The PDK used here is IHP SG13G2 with a modified .lib file: the timing, capacitance and power values were changed, while the .lef, .gds and wire RC files are unchanged. All results below are for the modified .lib, and differ from what the original PDK gives.

File: src/rtl/fetch_unit.sv
// Instruction fetch stage: owns the PC, issues imem requests and fills the IF/ID register.
// A two-state RUN/HALT controller; only rst leaves HALT.
module fetch_unit #(
  parameter logic [15:0] RESET_PC  = 16'h0000,
  parameter logic [15:0] NOP_INSTR = 16'h0800
) (
  input  logic        clk,
  input  logic        rst,
  output logic        imem_req,
  output logic [15:0] imem_addr,
  input  logic        imem_ack,
  input  logic [15:0] imem_data,
  input  logic        stall,
  input  logic        redirect_valid,
  input  logic [15:0] redirect_pc,
  input  logic        halt_dec,
  output logic        if_id_valid,
  output logic [15:0] if_id_instr,
  output logic [15:0] if_id_pc_inc,
  output logic [4:0]  opcode,
  output logic [1:0]  op_ext,
  output logic        halted
);

  localparam int unsigned XLEN = 16;
  localparam logic [XLEN-1:0] PC_STEP = XLEN'(2);

  typedef enum logic {RUN, HALT} state_t;

  state_t          state_q, state_d;
  logic [XLEN-1:0] pc_q, pc_d;
  logic            valid_q, valid_d;
  logic [XLEN-1:0] instr_q, instr_d;
  logic [XLEN-1:0] pc_inc_q, pc_inc_d;
  logic [XLEN-1:0] pc_plus2;

  // Wraps modulo 2^16 by width truncation.
  assign pc_plus2 = pc_q + PC_STEP;

  // Next-state and fetch request; priority is redirect, halt, stall, fetch.
  always_comb begin
    state_d  = state_q;
    pc_d     = pc_q;
    valid_d  = valid_q;
    instr_d  = instr_q;
    pc_inc_d = pc_inc_q;
    imem_req = 1'b0;
    if (state_q == RUN) begin
      imem_req = !stall && !redirect_valid;
      if (redirect_valid) begin
        pc_d    = {redirect_pc[XLEN-1:1], 1'b0};
        valid_d = 1'b0;
        instr_d = NOP_INSTR;
      end else if (halt_dec && valid_q) begin
        state_d = HALT;
        valid_d = 1'b0;
        instr_d = NOP_INSTR;
      end else if (stall) begin
        pc_d = pc_q;
      end else if (imem_ack) begin
        pc_d     = pc_plus2;
        pc_inc_d = pc_plus2;
        valid_d  = 1'b1;
        instr_d  = imem_data;
      end else begin
        valid_d = 1'b0;
        instr_d = NOP_INSTR;
      end
    end
  end

  // State and IF/ID registers with synchronous reset.
  always_ff @(posedge clk) begin
    if (rst) begin
      state_q  <= RUN;
      pc_q     <= RESET_PC;
      valid_q  <= 1'b0;
      instr_q  <= NOP_INSTR;
      pc_inc_q <= '0;
    end else begin
      state_q  <= state_d;
      pc_q     <= pc_d;
      valid_q  <= valid_d;
      instr_q  <= instr_d;
      pc_inc_q <= pc_inc_d;
    end
  end

  assign imem_addr    = pc_q;
  assign if_id_valid  = valid_q;
  assign if_id_instr  = instr_q;
  assign if_id_pc_inc = pc_inc_q;
  assign opcode       = instr_q[15:11];
  assign op_ext       = instr_q[1:0];
  assign halted       = (state_q == HALT);

endmodule

File: config.mk
export PLATFORM = ihp-sg13g2
export DESIGN_NAME = fetch_unit
export DESIGN_NICKNAME = d
export VERILOG_FILES = /design/src/rtl/fetch_unit.sv
export SDC_FILE = /design/constraint.sdc
export NUM_CORES = 1
export LEC_CHECK = 0
export BUFFER_PORTS_ARGS = -buffer_cell sg13g2_buf_2
export CORE_ASPECT_RATIO = 0.9
export CORE_MARGIN = 30
export CORE_UTILIZATION = 45
export DETAILED_ROUTE_END_ITERATION = 8
export HOLD_SLACK_MARGIN = 0.05
export LIB_FILES = /design/modified/sg13g2_stdcell_typ_1p20V_25C.lib
export PLACE_DENSITY = 0.81
export SETUP_SLACK_MARGIN = 0.4
export SKIP_LAST_GASP = 1
export SLEW_MARGIN = 20
export SYNTH_ARGS = -nofsm -noshare
export SYNTH_HDL_FRONTEND = slang
export SYNTH_SLANG_ARGS = --single-unit
File: constraint.sdc
create_clock -name clk -period 1.5 [get_ports clk]
set_input_delay 0.15 -clock clk [delete_from_list [all_inputs] [get_ports clk]]
set_output_delay 0.15 -clock clk [all_outputs]
set_load 0.005 [all_outputs]
File: ihp-sg13g2_excerpts/config.mk
# From ihp-sg13g2/config.mk (excerpt)
# The design's config.mk overrides what is set with ?=.
export DONT_USE_CELLS += \
sg13g2_lgcp_1 \
sg13g2_sighold \
sg13g2_slgcp_1 \
sg13g2_dfrbp_2
export MIN_ROUTING_LAYER    ?= Metal2
export MAX_ROUTING_LAYER    ?= Metal5
File: ihp-sg13g2_excerpts/tech.lef
# From ihp-sg13g2/lef/sg13g2_tech.lef (excerpt)
LAYER Metal1
  TYPE ROUTING ;
  DIRECTION HORIZONTAL ;
  PITCH 0.42 ;
  WIDTH 0.16 ;
END Metal1
LAYER Metal2
  TYPE ROUTING ;
  DIRECTION VERTICAL ;
  PITCH 0.48 ;
  WIDTH 0.20 ;
END Metal2
LAYER Metal3
  TYPE ROUTING ;
  DIRECTION HORIZONTAL ;
  PITCH 0.42 ;
  WIDTH 0.20 ;
END Metal3
LAYER Metal4
  TYPE ROUTING ;
  DIRECTION VERTICAL ;
  PITCH 0.48 ;
  WIDTH 0.20 ;
END Metal4
LAYER Metal5
  TYPE ROUTING ;
  DIRECTION HORIZONTAL ;
  PITCH 0.42 ;
  WIDTH 0.20 ;
END Metal5
# From ihp-sg13g2/lef/sg13g2_stdcell.lef (excerpt)
SITE CoreSite
  CLASS CORE ;
  SIZE 0.48 BY 3.78 ;
END CoreSite
File: ihp-sg13g2_excerpts/setRC.tcl
# From ihp-sg13g2/setRC.tcl (excerpt)
# Resistance in kohm and capacitance in pF, per um of wire. Final timing uses extracted values instead.
set_layer_rc -layer Metal2 -resistance 2.53519E-03 -capacitance 1.69121E-04
set_layer_rc -layer Metal3 -resistance 1.54329E-03 -capacitance 1.82832E-04
set_layer_rc -layer Metal4 -resistance 6.31424E-04 -capacitance 1.66454E-04
set_layer_rc -layer Metal5 -resistance 6.84051E-04 -capacitance 8.57431E-05
set_wire_rc -signal -resistance 2.07259E-03 -capacitance 1.73072E-04
set_wire_rc -clock -resistance 2.48603E-03 -capacitance 1.44812E-04
File: ihp-sg13g2_excerpts/modified/cells.lib
/* modified .lib (not the original values) */
/* An excerpt, not the whole library; the values are the modified ones that the flow read. It holds,
   for a selection of cell families, the type with the most instances after synthesis (run 1). Some
   cells of the worst setup path after layout (run 1) are included. Some of that path's arcs have
   their delay table, with only the index points near the path's slews and loads. Of an arc's
   conditions, only those that set its delay on the path are kept. Further tables are examples, with
   their first few index points only. Everything else is left out. */
/* /design/modified/sg13g2_stdcell_typ_1p20V_25C.lib (modified) */
library (sg13g2_stdcell_typ_1p20V_25C) {
  delay_model : table_lookup;
  capacitive_load_unit (1,pf);
  leakage_power_unit : "1pW";
  time_unit : "1ns";
  voltage_unit : "1V";
  input_threshold_pct_fall : 50;
  input_threshold_pct_rise : 50;
  nom_voltage : 1.2;
  output_threshold_pct_fall : 50;
  output_threshold_pct_rise : 50;
  slew_lower_threshold_pct_fall : 20;
  slew_lower_threshold_pct_rise : 20;
  slew_upper_threshold_pct_fall : 80;
  slew_upper_threshold_pct_rise : 80;
  power_lut_template (POWER_7x7ds1) {
    variable_1 : input_transition_time;
    variable_2 : total_output_net_capacitance;
  }
  lu_table_template (TIMING_DELAY_7x7ds1) {
    variable_1 : input_net_transition;
    variable_2 : total_output_net_capacitance;
  }
  power_lut_template (passive_POWER_7x1ds1) {
    variable_1 : input_transition_time;
  }
  cell (sg13g2_a21oi_1) {
    area : 9.072;
    cell_leakage_power : 144.241;
    pin (Y) {
      direction : "output";
      function : "!((A1*A2)+B1)";
      max_capacitance : 0.3;
      internal_power () {
        related_pin : "B1";
        rise_power (POWER_7x7ds1) {
          index_1 ("0.0186, 0.0966, 0.174");
          index_2 ("0.001, 0.0234");
          values ( \
            "0.0019843, 0.00238021", \
            "0.00193171, 0.00216001", \
            "0.00206797, 0.00209228" \
          );
        }
      }
    }
    pin (A1) {
      direction : "input";
      capacitance : 0.00253169;
    }
    pin (A2) {
      direction : "input";
      capacitance : 0.00256157;
    }
    pin (B1) {
      direction : "input";
      capacitance : 0.00241776;
    }
  }
  cell (sg13g2_a22oi_1) {
    area : 10.8486;
    pin (Y) {
      direction : "output";
      function : "!((A1*A2)+(B1*B2))";
      max_capacitance : 0.3;
      timing () {
        related_pin : "A2";
        timing_sense : negative_unate;
        timing_type : combinational;
        when : "(A1 * B1)";
        cell_rise (TIMING_DELAY_7x7ds1) {
          index_1 ("0.0186, 0.0966, 0.174");
          index_2 ("0.001, 0.0234");
          values ( \
            "0.0534105, 0.167188", \
            "0.0795504, 0.196577", \
            "0.095914, 0.221248" \
          );
        }
      }
    }
    pin (A1) {
      direction : "input";
      capacitance : 0.00260703;
    }
    pin (A2) {
      direction : "input";
      capacitance : 0.00260038;
    }
    pin (B1) {
      direction : "input";
      capacitance : 0.00255181;
    }
    pin (B2) {
      direction : "input";
      capacitance : 0.00253293;
    }
  }
  cell (sg13g2_and3_1) {
    area : 12.7008;
    cell_leakage_power : 146.662;
    pin (X) {
      direction : "output";
      function : "(A*B*C)";
      max_capacitance : 0.3;
      timing () {
        related_pin : "A";
        timing_sense : positive_unate;
        timing_type : combinational;
        cell_rise (TIMING_DELAY_7x7ds1) {
          index_1 ("0.0186, 0.0966");
          index_2 ("0.001, 0.0234, 0.039");
          values ( \
            "0.0988904, 0.182059, 0.230418", \
            "0.13387, 0.2176, 0.266276" \
          );
        }
      }
    }
    pin (A) {
      direction : "input";
      capacitance : 0.00210465;
    }
    pin (B) {
      direction : "input";
      capacitance : 0.00208696;
    }
    pin (C) {
      direction : "input";
      capacitance : 0.00209366;
    }
  }
  cell (sg13g2_buf_1) {
    area : 7.2576;
    cell_leakage_power : 216.221;
    pin (X) {
      direction : "output";
      function : "A";
      max_capacitance : 0.3;
      timing () {
        related_pin : "A";
        timing_sense : positive_unate;
        timing_type : combinational;
        cell_rise (TIMING_DELAY_7x7ds1) {
          index_1 ("0.0966, 0.174, 0.3294");
          index_2 ("0.001, 0.0234");
          values ( \
            "0.101229, 0.182058", \
            "0.126621, 0.20835", \
            "0.162148, 0.247299" \
          );
        }
        cell_fall (TIMING_DELAY_7x7ds1) {
          index_1 ("0.0186, 0.0966");
          index_2 ("0.001, 0.0234, 0.039");
          values ( \
            "0.0642919, 0.131627, 0.174184", \
            "0.104287, 0.173406, 0.216044" \
          );
        }
      }
    }
    pin (A) {
      direction : "input";
      capacitance : 0.00203705;
    }
  }
  cell (sg13g2_dfrbpq_1) {
    area : 48.9888;
    cell_leakage_power : 643.25;
    pin (Q) {
      direction : "output";
      function : "IQ";
      max_capacitance : 0.3;
    }
    pin (CLK) {
      direction : "input";
      capacitance : 0.00307434;
      internal_power () {
        rise_power (passive_POWER_7x1ds1) {
          index_1 ("0.0186, 0.0966, 0.174");
          values ( \
            "0.00994212, 0.00959445, 0.00961821" \
          );
        }
      }
    }
    pin (D) {
      direction : "input";
      capacitance : 0.00157578;
    }
    pin (RESET_B) {
      direction : "input";
      capacitance : 0.00564619;
    }
    ff (IQ,IQN) {
      clear : "RESET_B'";
      clocked_on : "CLK";
      next_state : "D";
    }
  }
  cell (sg13g2_dfrbpq_2) {
    area : 50.8032;
    pin (Q) {
      direction : "output";
      function : "IQ";
      max_capacitance : 0.6;
      timing () {
        related_pin : "CLK";
        timing_sense : non_unate;
        timing_type : rising_edge;
        cell_rise (TIMING_DELAY_7x7ds1) {
          index_1 ("0.0186, 0.0966, 0.174");
          index_2 ("0.001, 0.0468, 0.078");
          values ( \
            "0.152406, 0.217713, 0.257352", \
            "0.186575, 0.251874, 0.291483", \
            "0.209951, 0.275235, 0.314806" \
          );
        }
      }
    }
    pin (CLK) {
      direction : "input";
      capacitance : 0.00308476;
    }
    pin (D) {
      direction : "input";
      capacitance : 0.00157984;
    }
    pin (RESET_B) {
      direction : "input";
      capacitance : 0.0056951;
    }
    ff (IQ,IQN) {
      clear : "RESET_B'";
      clocked_on : "CLK";
      next_state : "D";
    }
  }
  cell (sg13g2_inv_1) {
    area : 5.4432;
    cell_leakage_power : 120.966;
    pin (Y) {
      direction : "output";
      function : "!(A)";
      max_capacitance : 0.3;
      timing () {
        related_pin : "A";
        timing_sense : negative_unate;
        timing_type : combinational;
        cell_rise (TIMING_DELAY_7x7ds1) {
          index_1 ("0.0186, 0.0966, 0.174");
          index_2 ("0.001, 0.0234, 0.039");
          values ( \
            "0.0273511, 0.112913, 0.170422", \
            "0.0529784, 0.169414, 0.229215", \
            "0.0657809, 0.21417, 0.280945" \
          );
        }
      }
    }
    pin (A) {
      direction : "input";
      capacitance : 0.00346961;
    }
  }
  cell (sg13g2_mux2_1) {
    area : 18.144;
    cell_leakage_power : 273.436;
    pin (X) {
      direction : "output";
      function : "(!S*A0)+(S*A1)";
      max_capacitance : 0.3;
      timing () {
        related_pin : "A0";
        timing_sense : positive_unate;
        timing_type : combinational;
        cell_rise (TIMING_DELAY_7x7ds1) {
          index_1 ("0.0186, 0.0966");
          index_2 ("0.001, 0.0234");
          values ( \
            "0.0832059, 0.157582", \
            "0.120608, 0.195335" \
          );
        }
      }
    }
    pin (A0) {
      direction : "input";
      capacitance : 0.00311422;
    }
    pin (A1) {
      direction : "input";
      capacitance : 0.00323076;
    }
    pin (S) {
      direction : "input";
      capacitance : 0.00565635;
    }
  }
  cell (sg13g2_nand2_1) {
    area : 7.2576;
    cell_leakage_power : 84.4954;
    pin (Y) {
      direction : "output";
      function : "!(A*B)";
      max_capacitance : 0.3;
    }
    pin (A) {
      direction : "input";
      capacitance : 0.00282821;
    }
    pin (B) {
      direction : "input";
      capacitance : 0.00291856;
    }
  }
  cell (sg13g2_nand3_1) {
    area : 9.072;
    pin (Y) {
      direction : "output";
      function : "!(A*B*C)";
      max_capacitance : 0.3;
      timing () {
        related_pin : "B";
        timing_sense : negative_unate;
        timing_type : combinational;
        cell_fall (TIMING_DELAY_7x7ds1) {
          index_1 ("0.0186, 0.0966");
          index_2 ("0.001, 0.0234");
          values ( \
            "0.0479833, 0.169779", \
            "0.0713708, 0.200759" \
          );
        }
      }
    }
    pin (A) {
      direction : "input";
      capacitance : 0.00282217;
    }
    pin (B) {
      direction : "input";
      capacitance : 0.0029493;
    }
    pin (C) {
      direction : "input";
      capacitance : 0.00291959;
    }
  }
  cell (sg13g2_nor2_1) {
    area : 7.2576;
    cell_leakage_power : 177.456;
    pin (Y) {
      direction : "output";
      function : "!(A+B)";
      max_capacitance : 0.3;
      timing () {
        related_pin : "B";
        timing_sense : negative_unate;
        timing_type : combinational;
        cell_fall (TIMING_DELAY_7x7ds1) {
          index_1 ("0.0186, 0.0966");
          index_2 ("0.001, 0.0234");
          values ( \
            "0.0223775, 0.0752154", \
            "0.0440604, 0.122177" \
          );
        }
      }
      internal_power () {
        related_pin : "B";
        rise_power (POWER_7x7ds1) {
          index_1 ("0.0186, 0.0966");
          index_2 ("0.001, 0.0234");
          values ( \
            "0.00210409, 0.00249764", \
            "0.00202551, 0.00225905" \
          );
        }
      }
    }
    pin (A) {
      direction : "input";
      capacitance : 0.00264539;
    }
    pin (B) {
      direction : "input";
      capacitance : 0.00253958;
    }
  }
  cell (sg13g2_nor4_2) {
    area : 21.7728;
    pin (Y) {
      direction : "output";
      function : "!(A+B+C+D)";
      max_capacitance : 0.6;
      timing () {
        related_pin : "C";
        timing_sense : negative_unate;
        timing_type : combinational;
        cell_rise (TIMING_DELAY_7x7ds1) {
          index_1 ("0.0186, 0.0966, 0.174");
          index_2 ("0.001, 0.0468, 0.078");
          values ( \
            "0.0933194, 0.373836, 0.561967", \
            "0.117468, 0.400482, 0.589182", \
            "0.133702, 0.425255, 0.614199" \
          );
        }
      }
    }
    pin (A) {
      direction : "input";
      capacitance : 0.00501023;
    }
    pin (B) {
      direction : "input";
      capacitance : 0.00497393;
    }
    pin (C) {
      direction : "input";
      capacitance : 0.00493469;
    }
    pin (D) {
      direction : "input";
      capacitance : 0.00481455;
    }
  }
  cell (sg13g2_o21ai_1) {
    area : 9.072;
    cell_leakage_power : 144.37;
    pin (Y) {
      direction : "output";
      function : "!((A1+A2)*B1)";
      max_capacitance : 0.3;
      timing () {
        related_pin : "A1";
        timing_sense : negative_unate;
        timing_type : combinational;
        cell_rise (TIMING_DELAY_7x7ds1) {
          index_1 ("0.0186, 0.0966, 0.174");
          index_2 ("0.001, 0.0234");
          values ( \
            "0.0594889, 0.199028", \
            "0.08486, 0.227868", \
            "0.101357, 0.252551" \
          );
        }
      }
    }
    pin (A1) {
      direction : "input";
      capacitance : 0.0034727;
    }
    pin (A2) {
      direction : "input";
      capacitance : 0.00344082;
    }
    pin (B1) {
      direction : "input";
      capacitance : 0.00330592;
    }
  }
  cell (sg13g2_or2_1) {
    area : 9.072;
    cell_leakage_power : 172.343;
    pin (X) {
      direction : "output";
      function : "(A+B)";
      max_capacitance : 0.3;
      timing () {
        related_pin : "A";
        timing_sense : positive_unate;
        timing_type : combinational;
        cell_rise (TIMING_DELAY_7x7ds1) {
          index_1 ("0.0186, 0.0966, 0.174");
          index_2 ("0.001, 0.0234");
          values ( \
            "0.049039, 0.106437", \
            "0.0813714, 0.139224", \
            "0.102222, 0.160832" \
          );
        }
      }
    }
    pin (A) {
      direction : "input";
      capacitance : 0.00308594;
    }
    pin (B) {
      direction : "input";
      capacitance : 0.0028714;
    }
  }
  cell (sg13g2_tiehi) {
    area : 7.2576;
    cell_leakage_power : 66.1954;
    pin (L_HI) {
      direction : "output";
      function : "1";
    }
  }
  cell (sg13g2_xnor2_1) {
    area : 14.5152;
    cell_leakage_power : 370.057;
    pin (Y) {
      direction : "output";
      function : "!(A^B)";
      max_capacitance : 0.3;
      timing () {
        related_pin : "A";
        timing_sense : non_unate;
        timing_type : combinational;
        cell_rise (TIMING_DELAY_7x7ds1) {
          index_1 ("0.0186, 0.0966");
          index_2 ("0.001, 0.0234, 0.039");
          values ( \
            "0.0641874, 0.21997, 0.326089", \
            "0.0966866, 0.257928, 0.364477" \
          );
        }
      }
    }
    pin (A) {
      direction : "input";
      capacitance : 0.00663371;
    }
    pin (B) {
      direction : "input";
      capacitance : 0.00600421;
    }
  }
}
# results with the modified .lib
After elaboration in Yosys (flattened, before gate mapping)
Index checks and enable logic that the tools add are counted.
Cells by class
  add/sub/neg operators: 1
  eq/ne operators: 3
  multiplexer cells: 16
  bitwise gates (word level): 4
  reduce and logical (&&, ||, !) cells: 8
Operators with widths (number)
  two-way mux 16 bit: 8
  adder 16 x 2 -> 16 bit, second input constant: 1
  two-way mux 1 bit: 8
  AND reduction 5 bit: 1
  inverter 1 bit: 4
  AND reduction 4 bit: 1
  inequality test 3 x 1 -> 1 bit, second input constant: 1
  logical AND 1 bit: 2
  zero test 1 bit: 2
  inequality test 2 x 1 -> 1 bit, second input constant: 1
  inequality test 2 bit, second input constant: 1
  AND reduction 2 bit: 1
  nonzero test 2 bit: 1
Word-level totals
  register bits: 50
  word-level logic and storage cells: 37

Depth between registers and ports, before layout
Gate-level depths: netlist (run 1).
  word-level depth: 5
  depth in mapped cells: 8
  gate-level depth less buffers: 5

Least setup slack after synthesis (run 1)
Ideal clock, no wire load.
  path kind: flip-flop to flip-flop
  start: reg pc_q[1] (netlist: imem_addr[1])
  end: reg pc_q[12] (netlist: imem_addr[12])
  arrival time: 1.031 ns
  required time: 1.392 ns
  slack: 0.360 ns
  cell stages (with the launch flop): 9
  cell sequence: dfrbpq_1 -> buf_8 -> and3_1 -> buf_8 -> and4_1 -> buf_8 -> nand4_1 -> a21o_1 -> a21oi_2
On the way
  word-level cells in the longest chain between the ends: 5
Ends and longest elaborated chain
  start: declaration: line 31  | logic [XLEN-1:0] pc_q, pc_d;
  start signal: assignment: line 82  | pc_q <= pc_d;
  adder 16 x 2 -> 16 bit: line 38  | assign pc_plus2 = pc_q + PC_STEP;
  two-way mux 16 bit: line 60  | end else if (imem_ack) begin
  two-way mux 16 bit: line 58  | end else if (stall) begin
  two-way mux 16 bit: line 54  | end else if (halt_dec && valid_q) begin
  two-way mux 16 bit: line 50  | if (redirect_valid) begin
Every way passes these cells. The select of a mux whose other input is x is not followed.
A chain may end at the register's enable or synchronous reset.

Worst setup path in the final report (run 1)
  start: reg pc_q[2] (netlist: imem_addr[2])
  end: reg pc_q[13] (netlist: imem_addr[13])
Same word-level chain as after synthesis.

Cells and area after synthesis (run 1), for the excerpt's cell types
Cells by type
  nor2_1: number 51, area of all instances 370.1 µm²
  dfrbpq_1: number 48, area of all instances 2351.5 µm²
  a21oi_1: number 33, area of all instances 299.4 µm²
  a22oi_1: number 27, area of all instances 292.9 µm²
  o21ai_1: number 24, area of all instances 217.7 µm²
  buf_1: number 18, area of all instances 130.6 µm²
  xnor2_1: number 9, area of all instances 130.6 µm²
  nand2_1: number 8, area of all instances 58.1 µm²
  nand3_1: number 4, area of all instances 36.3 µm²
  and3_1: number 3, area of all instances 38.1 µm²
  inv_1: number 2, area of all instances 10.9 µm²
  nor4_2: number 1, area of all instances 21.8 µm²
  mux2_1: number 1, area of all instances 18.1 µm²
  or2_1: number 1, area of all instances 9.1 µm²
  tiehi: number 1, area of all instances 7.3 µm²
  other types (18): number 61, area of all instances 791.1 µm²
  total: number 292, area of all instances 4783.6 µm²

Slew, load and delay along the final worst setup path (run 1)
With extracted wires. A load is pins plus wire; the timer also models wire resistance, so a delay can differ from the table's value at that load.
Launch
  path kind: flip-flop to flip-flop
  launch clock arrival: 0.2828 ns
Arc by arc
  dfrbpq_2: arc CLK -> Q, edge in and out rise -> rise, wire delay to the input 0.0000 ns, input transition 0.0602 ns, fanout 5, load capacitance 0.0216 pF, cell delay 0.2000 ns
  nand3_1: arc B -> Y, edge in and out rise -> fall, wire delay to the input 0.0001 ns, input transition 0.0509 ns, fanout 3, load capacitance 0.0080 pF, cell delay 0.0968 ns
  buf_1: arc A -> X, edge in and out fall -> fall, wire delay to the input 0.0001 ns, input transition 0.0802 ns, fanout 1, load capacitance 0.0077 pF, cell delay 0.1164 ns
  nor4_2: arc C -> Y, edge in and out fall -> rise, wire delay to the input 0.0001 ns, input transition 0.0420 ns, fanout 4, load capacitance 0.0221 pF, cell delay 0.2298 ns
  buf_1: arc A -> X, edge in and out rise -> rise, wire delay to the input 0.0001 ns, input transition 0.2431 ns, fanout 2, load capacitance 0.0072 pF, cell delay 0.1653 ns
  nor2_1: arc B -> Y, edge in and out rise -> fall, wire delay to the input 0.0001 ns, input transition 0.0551 ns, fanout 1, load capacitance 0.0029 pF, cell delay 0.0381 ns
  a22oi_1: arc A2 -> Y, edge in and out fall -> rise, wire delay to the input 0.0000 ns, input transition 0.0469 ns, fanout 1, load capacitance 0.0038 pF, cell delay 0.0772 ns
  a21oi_1: arc A2 -> Y, edge in and out rise -> fall, wire delay to the input 0.0000 ns, input transition 0.0647 ns, fanout 1, load capacitance 0.0022 pF, cell delay 0.0575 ns
At the end point
  arrival time: 1.2644 ns
  required time: 1.6830 ns
  slack: 0.4186 ns

# results with the modified .lib
==> metrics.txt, run 1 <==
# TYPE chip_impl_metric gauge
chip_impl_info{name="outcome",value="complete, no violations"} 1
chip_impl_metric{name="ios",unit=""} 96
chip_impl_metric{name="core_area",unit="um^2"} 10210
chip_impl_metric{name="grt_antenna_before_repair",unit=""} 0
chip_impl_metric{name="final_util",unit=""} 0.6268
chip_impl_metric{name="detail-route-antenna-nets",unit=""} 0
chip_impl_metric{name="maxCapViolations",unit=""} 0
chip_impl_metric{name="numPlacedInstances",unit=""} 428
chip_impl_metric{name="dp_worst_setup_slack",unit="ns"} 0.2628
chip_impl_metric{name="drt_first_pass_iters",unit=""} 4
chip_impl_metric{name="pwr_density_cell",unit="nW/um^2"} 385.2
chip_impl_metric{name="grt_pass1_vias",unit=""} 2507
chip_impl_info{name="tritoncts_clock_tree",value="done"} 1
chip_impl_metric{name="ys_ff_latch",unit=""} 48
chip_impl_metric{name="grt_max_degree",unit=""} 9
chip_impl_metric{name="syn_inst",unit=""} 292
chip_impl_metric{name="finalNonFillerCells",unit=""} 482
chip_impl_metric{name="report.final.slew_viol_count",unit=""} 0
chip_impl_metric{name="nFillCells",unit=""} 550
chip_impl_metric{name="p_leak",unit="nW"} 349.6
chip_impl_metric{name="route.vias.total",unit=""} 2540
chip_impl_metric{name="yosys.area.top_type_share",unit=""} 0.4916
chip_impl_metric{name="power.ir.vdd_worst",unit="V"} 0.003903
chip_impl_metric{name="post-layout-total-power",unit="mW"} 2.465
chip_impl_metric{name="totalNegativeSetupSlack",unit="ns"} 0
chip_impl_metric{name="die_w",unit="um"} 168.7
chip_impl_info{name="post-synth-top-area-cell",value="sg13g2_dfrbpq_1"} 1
chip_impl_metric{name="period_share",unit=""} 0.7209
chip_impl_info{name="end_kind",value="flop"} 1
chip_impl_info{name="path_type_of_the_worst_setup_path",value="flop to flop"} 1
chip_impl_metric{name="floorplan.tapcells",unit=""} 0
chip_impl_info{name="cts_root_buffer",value="sg13g2_buf_4"} 1
chip_impl_metric{name="drive_gt1_frac",unit=""} 0.2676
chip_impl_metric{name="max_slew_margin",unit=""} 0.8778
chip_impl_metric{name="hold_ws",unit="ns"} 0.06016
chip_impl_metric{name="avgSynthCellArea",unit="um^2"} 16.39
chip_impl_metric{name="yosysWarnings",unit=""} 1
chip_impl_metric{name="number_of_nets_at_the_end_of_the_flow",unit=""} 515
chip_impl_metric{name="worstPathMaxFanout",unit=""} 5
chip_impl_metric{name="ctsLongestPathBuffers",unit=""} 2
chip_impl_metric{name="fp.dieH",unit="um"} 157.8
chip_impl_metric{name="grt_use_total",unit=""} 0.05832
chip_impl_metric{name="first_iter_violations",unit=""} 145
chip_impl_metric{name="clock_sinks",unit=""} 48
chip_impl_metric{name="syn_to_final_growth",unit="%"} 33.71
chip_impl_metric{name="grt_first_pass_wirelength",unit="um"} 17040
chip_impl_info{name="sequence_of_cells_on_the_critical_path",value="nand3_1 > buf_1 > nor4_2 > buf_1 > nor2_1 > a22oi_1 > a21oi_1"} 1
chip_impl_metric{name="layout_setup_ws",unit="ns"} 0.4186
chip_impl_metric{name="worst_skew_pair.late_latency",unit="ns"} 0.29
chip_impl_info{name="worst_setup_path_endpoint",value="imem_addr[13]"} 1
chip_impl_metric{name="cp.arrival",unit="ns"} 1.26
chip_impl_info{name="cp_slowest_cell",value="sg13g2_nor4_2"} 1
chip_impl_info{name="crit_top_cell",value="sg13g2_buf_1"} 1
chip_impl_metric{name="timing.final.setup_violations",unit=""} 0
chip_impl_metric{name="fin_crit_period",unit="ns"} 1.081
chip_impl_metric{name="ys_seq_area_frac",unit=""} 0.4916
chip_impl_metric{name="finish.instance_area",unit="um^2"} 6398
chip_impl_metric{name="clock_tree.htree_level_count",unit=""} 3
chip_impl_info{name="synth_area_leaders",value="sg13g2_dfrbpq_1, sg13g2_nor2_1, sg13g2_a21oi_1"} 1
chip_impl_info{name="worstSetupStartpointType",value="flop"} 1
chip_impl_metric{name="floorplan.initialDensity",unit=""} 0.4688
chip_impl_metric{name="max_freq",unit="MHz"} 924.7
chip_impl_metric{name="antenna-diode-count",unit=""} 0
chip_impl_metric{name="finalWeightedCongestion",unit=""} 0.5291
chip_impl_metric{name="skew",unit="ns"} 0.008445
chip_impl_metric{name="drt-total-wl",unit="um"} 12080
chip_impl_metric{name="worst-r2r-setup-slack",unit="ns"} 0.42
chip_impl_metric{name="cts_buffers",unit=""} 9
chip_impl_metric{name="detailed_place.area",unit="um^2"} 5750
chip_impl_metric{name="cpPeakStageDelay",unit="ns"} 0.23
chip_impl_metric{name="route.detailed.vias_per_inst",unit=""} 5.270
chip_impl_metric{name="cp_data_required_time",unit="ns"} 1.68
chip_impl_metric{name="clk_pin_slew",unit="ns"} 0.06
chip_impl_metric{name="hold_violations",unit=""} 0
chip_impl_metric{name="drt_drc_violations_left",unit=""} 0
chip_impl_metric{name="floorplan.rows",unit=""} 25
chip_impl_metric{name="numPortBuffers",unit=""} 92
chip_impl_info{name="worstSetupStartpoint",value="imem_addr[2]"} 1
chip_impl_metric{name="synth_cell_type_count",unit=""} 33
chip_impl_metric{name="globalRoute.totalOverflow",unit=""} 0
chip_impl_metric{name="worst-slew-pin-transition",unit="ns"} 0.3064
chip_impl_metric{name="syn-cell-area",unit="um^2"} 4785
chip_impl_info{name="regToRegEndpoint",value="imem_addr[13]"} 1
chip_impl_metric{name="drv_fanout",unit=""} 0
chip_impl_info{name="min_path_type",value="input port to flop"} 1
chip_impl_metric{name="routed_wire_length_per_instance",unit="um"} 25.05
chip_impl_info{name="worst_r2r_startpoint",value="imem_addr[2]"} 1
chip_impl_metric{name="place_hpwl",unit="um"} 9430
chip_impl_info{name="setup_repair_after_global_routing_missed_its_margin",value="true"} 1
chip_impl_metric{name="worst-r2r-cell-count",unit=""} 7
chip_impl_metric{name="die-area",unit="um^2"} 26620
==> layout make-up <==
type                            count  area [um^2]  area share
Clock buffer                       16        181.4     0.02836
Timing Repair Buffer              160         1475      0.2306
Inverter                            2        10.89    0.001702
Tie cell                           50        362.9     0.05672
Sequential cell                    48         2368      0.3701
Multi-Input combinational cell    206         1999      0.3125
==> registers in the layout (all words and copies together), names as in the netlist <==
name,cells
if_id_instr,16
if_id_pc_inc,15
imem_addr,15
halted,1
if_id_valid,1
==> cell usage after synthesis (all sizes together) <==
master,count
nor2,51
nand3,4
and3,3
tielo,1
or2,1
a22oi,27
nor3,10
nor4,3
nor2b,4
o21ai,24
and4,3
xnor2,9
nand2b,8
nand4,3
inv,2
a21oi,34
nand3b,1
nand2,10
and2,3
a21o,3
xor2,4
mux2,1
buf,34
dfrbpq,48
tiehi,1
==> kinds of logic after synthesis <==
kind of cell	share of synthesized area
other	0.003034
muxes	0.003793
AOI/OAI and AO/OA	0.1803
xor gates and xnor gates	0.03945
DFF	0.4916
and+or+nand+nor	0.1881
buffers and inverters	0.09369
==> worst min-delay path by stage <==
stage / startpoint / to / slack [ns] / depth (start not counted)
global placement: if_id_instr[10] / if_id_instr[10] / 0.26 / 2
finish: imem_data[4] / if_id_instr[4] / 0.06 / 3
CTS: imem_data[4] / if_id_instr[4] / 0.05 / 3
global route: redirect_pc[15] / imem_addr[15] / 0.05 / 3
floorplan: redirect_pc[1] / imem_addr[1] / 0.25 / 2
detailed placement: if_id_instr[2] / if_id_instr[2] / 0.26 / 2
==> layer usage <==
metal	part of all wire	track usage	routed length, um
Metal2	0.57	0.1524	6881
Metal3	0.40	0.08886	4882
Metal4	0.026	0	310
Metal5	0	0	0
==> cell usage in the layout (no fill, tap or decap), types with 15 or more instances in the layout <==
cell type | netlist | final
sg13g2_o21ai_1 | 24 | 24
sg13g2_tiehi | 1 | 48
sg13g2_buf_2 | 3 | 98
sg13g2_buf_1 | 18 | 54
sg13g2_dlygate4sd3_1 | 0 | 15
sg13g2_a21oi_1 | 33 | 32
sg13g2_dfrbpq_1 | 48 | 39
sg13g2_nor2_1 | 51 | 50
sg13g2_a22oi_1 | 27 | 27
==> power by group <==
group,switching (mW),internal (mW)
registers,0.0309,1.61
clock network,0.302,0.248
logic,0.142,0.133
total,0.475,1.99
==> critical path, delay by kind of cell, from the launching register on <==
kind	cells	cell delay, ns
flops	1	0.20
buf+inv	2	0.29
compound gates	2	0.14
simple gates	3	0.37
==> what timing repair did <==
| item | 4_1_cts | 5_1_grt |
|---|---|---|
| endpoints found under the setup margin | 14 | 37 |
| hold endpoints to repair | 14 | 1 |
| gates resized for setup | 10 | 10 |
| setup buffers | 11 | 12 |
| hold buffers | 14 | 1 |
| pin swaps | 7 | 10 |
(Power assumes the default switching activity.)
==> run 2: changes to the inputs <==
Clock period 1.5 ns to 1.06 ns, I/O delays scaled along.
# results with the modified .lib
==> metrics.txt, run 2 (same netlist as run 1, synthesis figures left out) <==
# TYPE chip_impl_metric gauge
chip_impl_metric{name="die_w",unit="um"} 168.7
chip_impl_info{name="min_path_type",value="input port to flop"} 1
chip_impl_metric{name="drt-metal2-wl",unit="um"} 10420
chip_impl_metric{name="drt-total-wl",unit="um"} 20040
chip_impl_metric{name="syn_to_final_growth",unit="%"} 80.09
chip_impl_metric{name="largest_register_ffs",unit=""} 16
chip_impl_metric{name="number_of_nets_at_the_end_of_the_flow",unit=""} 610
chip_impl_metric{name="antenna-diode-count",unit=""} 0
chip_impl_metric{name="core_area",unit="um^2"} 10210
chip_impl_metric{name="max_slew_margin",unit=""} 0.8832
chip_impl_metric{name="globalRoute.totalOverflow",unit=""} 0
chip_impl_metric{name="clk_pin_slew",unit="ns"} 0.08
chip_impl_info{name="path_type_of_the_worst_setup_path",value="flop to flop"} 1
chip_impl_info{name="sequence_of_cells_on_the_critical_path",value="nand4_1 > buf_2 > nor4_2 > buf_8 > nand2_2 > xor2_1 > a21oi_1"} 1
chip_impl_metric{name="max_freq",unit="MHz"} 823.8
chip_impl_metric{name="clock_tree.htree_level_count",unit=""} 3
chip_impl_metric{name="floorplan.tapcells",unit=""} 0
chip_impl_metric{name="power.ir.vdd_worst",unit="V"} 0.005643
chip_impl_metric{name="report.final.slew_viol_count",unit=""} 0
chip_impl_metric{name="worstPathMaxFanout",unit=""} 5
chip_impl_metric{name="route.detailed.vias_per_inst",unit=""} 6.253
chip_impl_metric{name="maxCapViolations",unit=""} 0
chip_impl_metric{name="fin_crit_period",unit="ns"} 1.214
chip_impl_metric{name="worst-r2r-cell-count",unit=""} 7
chip_impl_info{name="final_common_cell",value="sg13g2_buf_1"} 1
chip_impl_metric{name="period_share",unit=""} 1.145
chip_impl_info{name="cts_root_buffer",value="sg13g2_buf_4"} 1
chip_impl_info{name="timing.hold.worst_endpoint",value="imem_addr[4]"} 1
chip_impl_metric{name="worst-slew-pin-transition",unit="ns"} 0.2929
chip_impl_metric{name="hold_ws",unit="ns"} 0.07651
chip_impl_metric{name="numPortBuffers",unit=""} 92
chip_impl_metric{name="cpPeakStageDelay",unit="ns"} 0.19
chip_impl_metric{name="hold_violations",unit=""} 0
chip_impl_info{name="regToRegEndpoint",value="if_id_pc_inc[14]"} 1
chip_impl_metric{name="cp.arrival",unit="ns"} 1.39
chip_impl_metric{name="finalWeightedCongestion",unit=""} 0.5156
chip_impl_info{name="most_frequent_cells_in_the_layout",value="sg13g2_buf_1, sg13g2_buf_2, sg13g2_buf_8, sg13g2_tiehi, sg13g2_nor2_1"} 1
chip_impl_metric{name="drt_first_pass_iters",unit=""} 5
chip_impl_metric{name="cts_buffers",unit=""} 9
chip_impl_metric{name="dp_worst_setup_slack",unit="ns"} -0.1296
chip_impl_metric{name="grt_first_pass_wirelength",unit="um"} 23140
chip_impl_metric{name="post-layout-total-power",unit="mW"} 3.913
chip_impl_info{name="outcome",value="finished, violations left"} 1
chip_impl_metric{name="floorplan.initialDensity",unit=""} 0.4688
chip_impl_info{name="cp_slowest_cell",value="sg13g2_dfrbpq_2"} 1
chip_impl_metric{name="timing.final.setup_violations",unit=""} 18
chip_impl_metric{name="grt_max_degree",unit=""} 9
chip_impl_metric{name="grt_use_total",unit=""} 0.07857
chip_impl_metric{name="drt_drc_violations_left",unit=""} 0
chip_impl_metric{name="skew",unit="ns"} 0.01313
chip_impl_metric{name="pwr_density_cell",unit="nW/um^2"} 454.1
chip_impl_info{name="failed_checks",value="negative setup slack"} 1
chip_impl_metric{name="cp_data_required_time",unit="ns"} 1.24
chip_impl_metric{name="route.vias.total",unit=""} 3608
chip_impl_metric{name="layout_setup_ws",unit="ns"} -0.1540
chip_impl_metric{name="floorplan.rows",unit=""} 25
chip_impl_metric{name="p_leak",unit="nW"} 333.8
chip_impl_metric{name="ios",unit=""} 96
chip_impl_metric{name="ctsLongestPathBuffers",unit=""} 2
chip_impl_info{name="worstSetupStartpointType",value="flop"} 1
chip_impl_info{name="setup_repair_after_global_routing_missed_its_margin",value="true"} 1
chip_impl_info{name="tritoncts_clock_tree",value="done"} 1
chip_impl_metric{name="grt_pass1_vias",unit=""} 3094
chip_impl_metric{name="final_util",unit=""} 0.8443
chip_impl_metric{name="place_hpwl",unit="um"} 10030
chip_impl_metric{name="clock_sinks",unit=""} 48
chip_impl_metric{name="fp.dieH",unit="um"} 157.8
chip_impl_metric{name="first_iter_violations",unit=""} 516
chip_impl_metric{name="drv_fanout",unit=""} 0
chip_impl_metric{name="wl_metal3",unit="um"} 7248
chip_impl_metric{name="detail-route-antenna-nets",unit=""} 0
chip_impl_info{name="critical-path-top-delay-family",value="simple AND/OR/NAND/NOR gates"} 1
chip_impl_info{name="end_kind",value="flop"} 1
chip_impl_metric{name="worst-r2r-setup-slack",unit="ns"} -0.15
chip_impl_metric{name="grt_antenna_before_repair",unit=""} 0
chip_impl_info{name="min-delay-start",value="redirect_pc[4]"} 1
chip_impl_info{name="worst_r2r_startpoint",value="imem_addr[12]"} 1
chip_impl_metric{name="worst_skew_pair.late_latency",unit="ns"} 0.30
chip_impl_metric{name="cp.buffers_inverters",unit=""} 2
chip_impl_metric{name="routed_wire_length_per_instance",unit="um"} 34.73
chip_impl_metric{name="metal4_length",unit="um"} 2246
chip_impl_metric{name="hold_depth",unit=""} 4
chip_impl_metric{name="drive_gt1_frac",unit=""} 0.4125
chip_impl_metric{name="die-area",unit="um^2"} 26620
run 2: changes by cell type in the layout (fill, tap and decap cells not counted), sizes merged:
cell         before  now
buf             161  250
dlygate4sd3      15   21
run 2: worst register-to-register path, stage delays in order (launching register included):
cell             delay [ns]
sg13g2_dfrbpq_2        0.19
sg13g2_nand4_1         0.16
sg13g2_buf_2           0.16
sg13g2_nor4_2          0.14
sg13g2_buf_8           0.16
sg13g2_nand2_2         0.07
sg13g2_xor2_1          0.13
sg13g2_a21oi_1         0.09
run 2: report_power, final:
group | internal, mW | switching (mW) | total, mW
Clock | 0.352 | 0.486 | 0.837
Sequential | 2.28 | 0.0435 | 2.32
Combinational | 0.408 | 0.343 | 0.751
Total | 3.04 | 0.872 | 3.91
run 2: final cells by class:
| type | instances | area, um^2 |
|---|---|---|
| repair buffers | 255 | 3433 |
| flip-flops and latches | 48 | 2404 |
| multi-input cells | 206 | 2224 |
| fillers | 293 | 1589 |
| tie cells | 50 | 362.9 |
| clock buffers | 16 | 181.4 |
| inverters | 2 | 10.89 |
run 2: worst max path at each step:
stage / startpoint / endpoint / slack (ns) / depth (start not counted)
2_1_floorplan: imem_addr[1] / imem_addr[12] / -0.05 / 8
3_3_place_gp: imem_addr[6] / imem_addr[12] / 0.01 / 5
3_5_place_dp: redirect_valid / if_id_pc_inc[7] / -0.13 / 8
4_1_cts: imem_addr[1] / if_id_pc_inc[12] / 0.03 / 5
5_1_grt: imem_addr[12] / if_id_pc_inc[14] / -0.26 / 7
6_report: imem_addr[12] / if_id_pc_inc[14] / -0.15 / 7
run 2: per-stage QoR:
| step | TNS, ns | cell area, um^2 | cells |
|---|---|---|---|
| after floorplan | -0.1258 | 5431 | 340 |
| after global placement | 0 | 6082 | 452 |
| after detailed placement | -0.8401 | 6096 | 454 |
| after CTS | 0 | 7753 | 547 |
| after global routing | -2.039 | 8617 | 577 |
| final | -0.9822 | 8617 | 577 |
run 2: routing by layer:
metal   vias up  part of all wire  track usage
Metal1     1558                 -            -
Metal2     1775              0.52       0.2237
Metal3      264              0.36       0.1021
Metal4       11              0.11     0.005001
Metal5        -            0.0066            0
run 2: what timing repair did:
action                                  in CTS  in global routing
setup buffers                               56                 30
hold buffers                                21                  0
endpoints found under the setup margin     103                104
gates cloned                                 0                  0
gates resized for setup                     98                 78
pin swaps                                   22                 38
hold endpoints to repair                    21                  0
==> run 3: changes to the inputs <==
Settings changed: CORE_MARGIN 30 to not set.
# results with the modified .lib
==> metrics.txt, run 3 (same netlist as run 1, synthesis figures left out) <==
# TYPE chip_impl_metric gauge
chip_impl_info{name="outcome",value="finished, violations left"} 1
chip_impl_info{name="failed_checks",value="negative setup slack"} 1
chip_impl_metric{name="cp_data_required_time",unit="ns"} 1.24
chip_impl_info{name="worst_r2r_startpoint",value="imem_addr[7]"} 1
chip_impl_metric{name="pwr_density_cell",unit="nW/um^2"} 463.7
chip_impl_metric{name="grt_use_total",unit=""} 0.1007
chip_impl_metric{name="max_slew_margin",unit=""} 0.8994
chip_impl_metric{name="grt_max_degree",unit=""} 9
chip_impl_metric{name="wl_metal3",unit="um"} 6547
chip_impl_metric{name="floorplan.initialDensity",unit=""} 0.4688
chip_impl_metric{name="clock_sinks",unit=""} 48
chip_impl_metric{name="globalRoute.totalOverflow",unit=""} 0
chip_impl_metric{name="drv_fanout",unit=""} 0
chip_impl_metric{name="skew",unit="ns"} 0.01401
chip_impl_metric{name="first_iter_violations",unit=""} 451
chip_impl_metric{name="antenna-diode-count",unit=""} 0
chip_impl_metric{name="route.vias.total",unit=""} 3521
chip_impl_metric{name="worst-r2r-setup-slack",unit="ns"} -0.24
chip_impl_info{name="end_kind",value="flop"} 1
chip_impl_metric{name="largest_register_ffs",unit=""} 16
chip_impl_info{name="regToRegEndpoint",value="imem_addr[14]"} 1
chip_impl_metric{name="drt_drc_violations_left",unit=""} 0
chip_impl_metric{name="timing.final.setup_violations",unit=""} 14
chip_impl_metric{name="cts_buffers",unit=""} 9
chip_impl_metric{name="route.detailed.vias_per_inst",unit=""} 6.188
chip_impl_info{name="sequence_of_cells_on_the_critical_path",value="nand4_1 > buf_1 > nor4_2 > buf_1 > nand2_2 > a21oi_1 > o21ai_1"} 1
chip_impl_info{name="final_common_cell",value="sg13g2_buf_2"} 1
chip_impl_info{name="min-delay-start",value="redirect_pc[3]"} 1
chip_impl_metric{name="layout_setup_ws",unit="ns"} -0.2366
chip_impl_metric{name="numPortBuffers",unit=""} 92
chip_impl_info{name="setup_repair_after_global_routing_missed_its_margin",value="true"} 1
chip_impl_metric{name="place_hpwl",unit="um"} 8515
chip_impl_metric{name="path_depth",unit=""} 7
chip_impl_metric{name="floorplan.tapcells",unit=""} 0
chip_impl_metric{name="finalWeightedCongestion",unit=""} 0.4800
chip_impl_info{name="cts_root_buffer",value="sg13g2_buf_4"} 1
chip_impl_metric{name="period_share",unit=""} 1.223
chip_impl_metric{name="floorplan.rows",unit=""} 25
chip_impl_metric{name="fp.dieH",unit="um"} 132.8
chip_impl_metric{name="cp.buffers_inverters",unit=""} 2
chip_impl_metric{name="clock_tree.htree_level_count",unit=""} 3
chip_impl_metric{name="ios",unit=""} 96
chip_impl_metric{name="drt-total-wl",unit="um"} 17610
chip_impl_metric{name="core_area",unit="um^2"} 10210
chip_impl_info{name="worst_setup_path_endpoint",value="imem_addr[14]"} 1
chip_impl_metric{name="drt-metal2-wl",unit="um"} 8903
chip_impl_info{name="critical-path-top-delay-family",value="simple AND/OR/NAND/NOR gates"} 1
chip_impl_info{name="tritoncts_clock_tree",value="done"} 1
chip_impl_metric{name="detailed_place.area",unit="um^2"} 6084
chip_impl_info{name="worstSetupStartpointType",value="flop"} 1
chip_impl_metric{name="power.ir.vdd_worst",unit="V"} 0.007543
chip_impl_metric{name="nFillCells",unit=""} 331
chip_impl_metric{name="grt_pass1_vias",unit=""} 3099
chip_impl_metric{name="grt_antenna_before_repair",unit=""} 0
chip_impl_info{name="worstSetupStartpoint",value="imem_addr[7]"} 1
chip_impl_metric{name="grt_first_pass_wirelength",unit="um"} 21500
chip_impl_metric{name="syn_to_final_growth",unit="%"} 73.83
chip_impl_metric{name="number_of_nets_at_the_end_of_the_flow",unit=""} 602
chip_impl_metric{name="drt_first_pass_iters",unit=""} 4
chip_impl_metric{name="p_leak",unit="nW"} 332.0
chip_impl_metric{name="metal4_length",unit="um"} 2121
chip_impl_metric{name="worstPathMaxFanout",unit=""} 4
chip_impl_info{name="path_type_of_the_worst_setup_path",value="flop to flop"} 1
chip_impl_metric{name="detail-route-antenna-nets",unit=""} 0
chip_impl_metric{name="cp.arrival",unit="ns"} 1.48
chip_impl_metric{name="finalNonFillerCells",unit=""} 569
chip_impl_info{name="most_frequent_cells_in_the_layout",value="sg13g2_buf_2, sg13g2_buf_1, sg13g2_buf_8, sg13g2_tiehi, sg13g2_nor2_1"} 1
chip_impl_metric{name="max_freq",unit="MHz"} 771.3
chip_impl_metric{name="die_w",unit="um"} 143.7
chip_impl_metric{name="worst-slew-pin-transition",unit="ns"} 0.2523
chip_impl_metric{name="fin_crit_period",unit="ns"} 1.297
chip_impl_metric{name="die-area",unit="um^2"} 19080
chip_impl_metric{name="drive_gt1_frac",unit=""} 0.4253
chip_impl_info{name="cp_slowest_cell",value="sg13g2_nor4_2"} 1
chip_impl_info{name="min_path_type",value="input port to flop"} 1
chip_impl_metric{name="worst_skew_pair.late_latency",unit="ns"} 0.31
chip_impl_metric{name="cpPeakStageDelay",unit="ns"} 0.24
chip_impl_metric{name="routed_wire_length_per_instance",unit="um"} 30.95
chip_impl_metric{name="worst-r2r-cell-count",unit=""} 7
chip_impl_metric{name="ctsLongestPathBuffers",unit=""} 2
chip_impl_metric{name="clk_pin_slew",unit="ns"} 0.08
chip_impl_metric{name="maxCapViolations",unit=""} 0
chip_impl_metric{name="report.final.slew_viol_count",unit=""} 0
chip_impl_info{name="crit_top_cell",value="sg13g2_buf_1"} 1
chip_impl_metric{name="finish.instance_area",unit="um^2"} 8317
chip_impl_metric{name="totalNegativeSetupSlack",unit="ns"} -1.832
chip_impl_metric{name="numPlacedInstances",unit=""} 445
chip_impl_metric{name="hold_violations",unit=""} 0
chip_impl_metric{name="post-layout-total-power",unit="mW"} 3.857
-- run 3: worst min-delay path by stage --
stage	endpoint	slack (ns)	depth (start not counted)
2_1_floorplan	imem_addr[1]	0.21	2
3_3_place_gp	if_id_instr[9]	0.26	2
3_5_place_dp	if_id_instr[2]	0.26	2
4_1_cts	imem_addr[3]	0.06	4
5_1_grt	imem_addr[12]	0.07	4
6_report	imem_addr[3]	0.06	4
-- run 3: worst reg2reg max path: cells and delay by family, from the launching register on --
family,cells,stage delay [ns]
simple gates,3,0.47
compound gates,2,0.19
flops,1,0.20
buf+inv,2,0.30
-- run 3: report_power, final --
part,total [mW],switching (mW),internal [mW]
clock network,0.834,0.483,0.351
logic,0.705,0.328,0.377
registers,2.32,0.0382,2.28
-- run 3: layout make-up --
type / count / area [um^2] / share of cell area
sequential: 48 / 2399 / 0.2884
clock buffer: 16 / 181.4 / 0.02182
inverter: 2 / 10.89 / 0.001309
multi-input combinational: 206 / 2237 / 0.2690
timing repair buffer: 247 / 3126 / 0.3759
tie: 50 / 362.9 / 0.04363
-- run 3: timing repair --
action	in CTS	in global routing
gates cloned	0	0
hold buffers	23	0
endpoints found under the setup margin	103	104
setup buffers	53	32
pin swaps	24	47
hold endpoints to repair	22	0
resized for setup	90	65
-- run 3: stage by stage --
| stage | hold WS (ns) | worst slack, ns | util |
|---|---|---|---|
| 3_5_place_dp | 0.2631 | -0.02852 | 0.5961 |
| 4_1_cts | 0.06333 | -0.001795 | 0.7465 |
| 5_1_grt | 0.06542 | -0.2972 | 0.8149 |
| 3_3_place_gp | 0.2588 | 0.008834 | 0.5961 |
| 6_report | 0.05504 | -0.2366 | 0.8149 |
| 2_1_floorplan | 0.2086 | -0.05179 | - |
-- run 3: per-layer routing --
layer | global-route usage | vias to the layer above | part of all wire
Metal1 | - | 1552 | -
Metal2 | 0.2682 | 1673 | 0.51
Metal3 | 0.1386 | 292 | 0.37
Metal4 | 0.01045 | 4 | 0.12
Metal5 | 0 | - | 0.0020
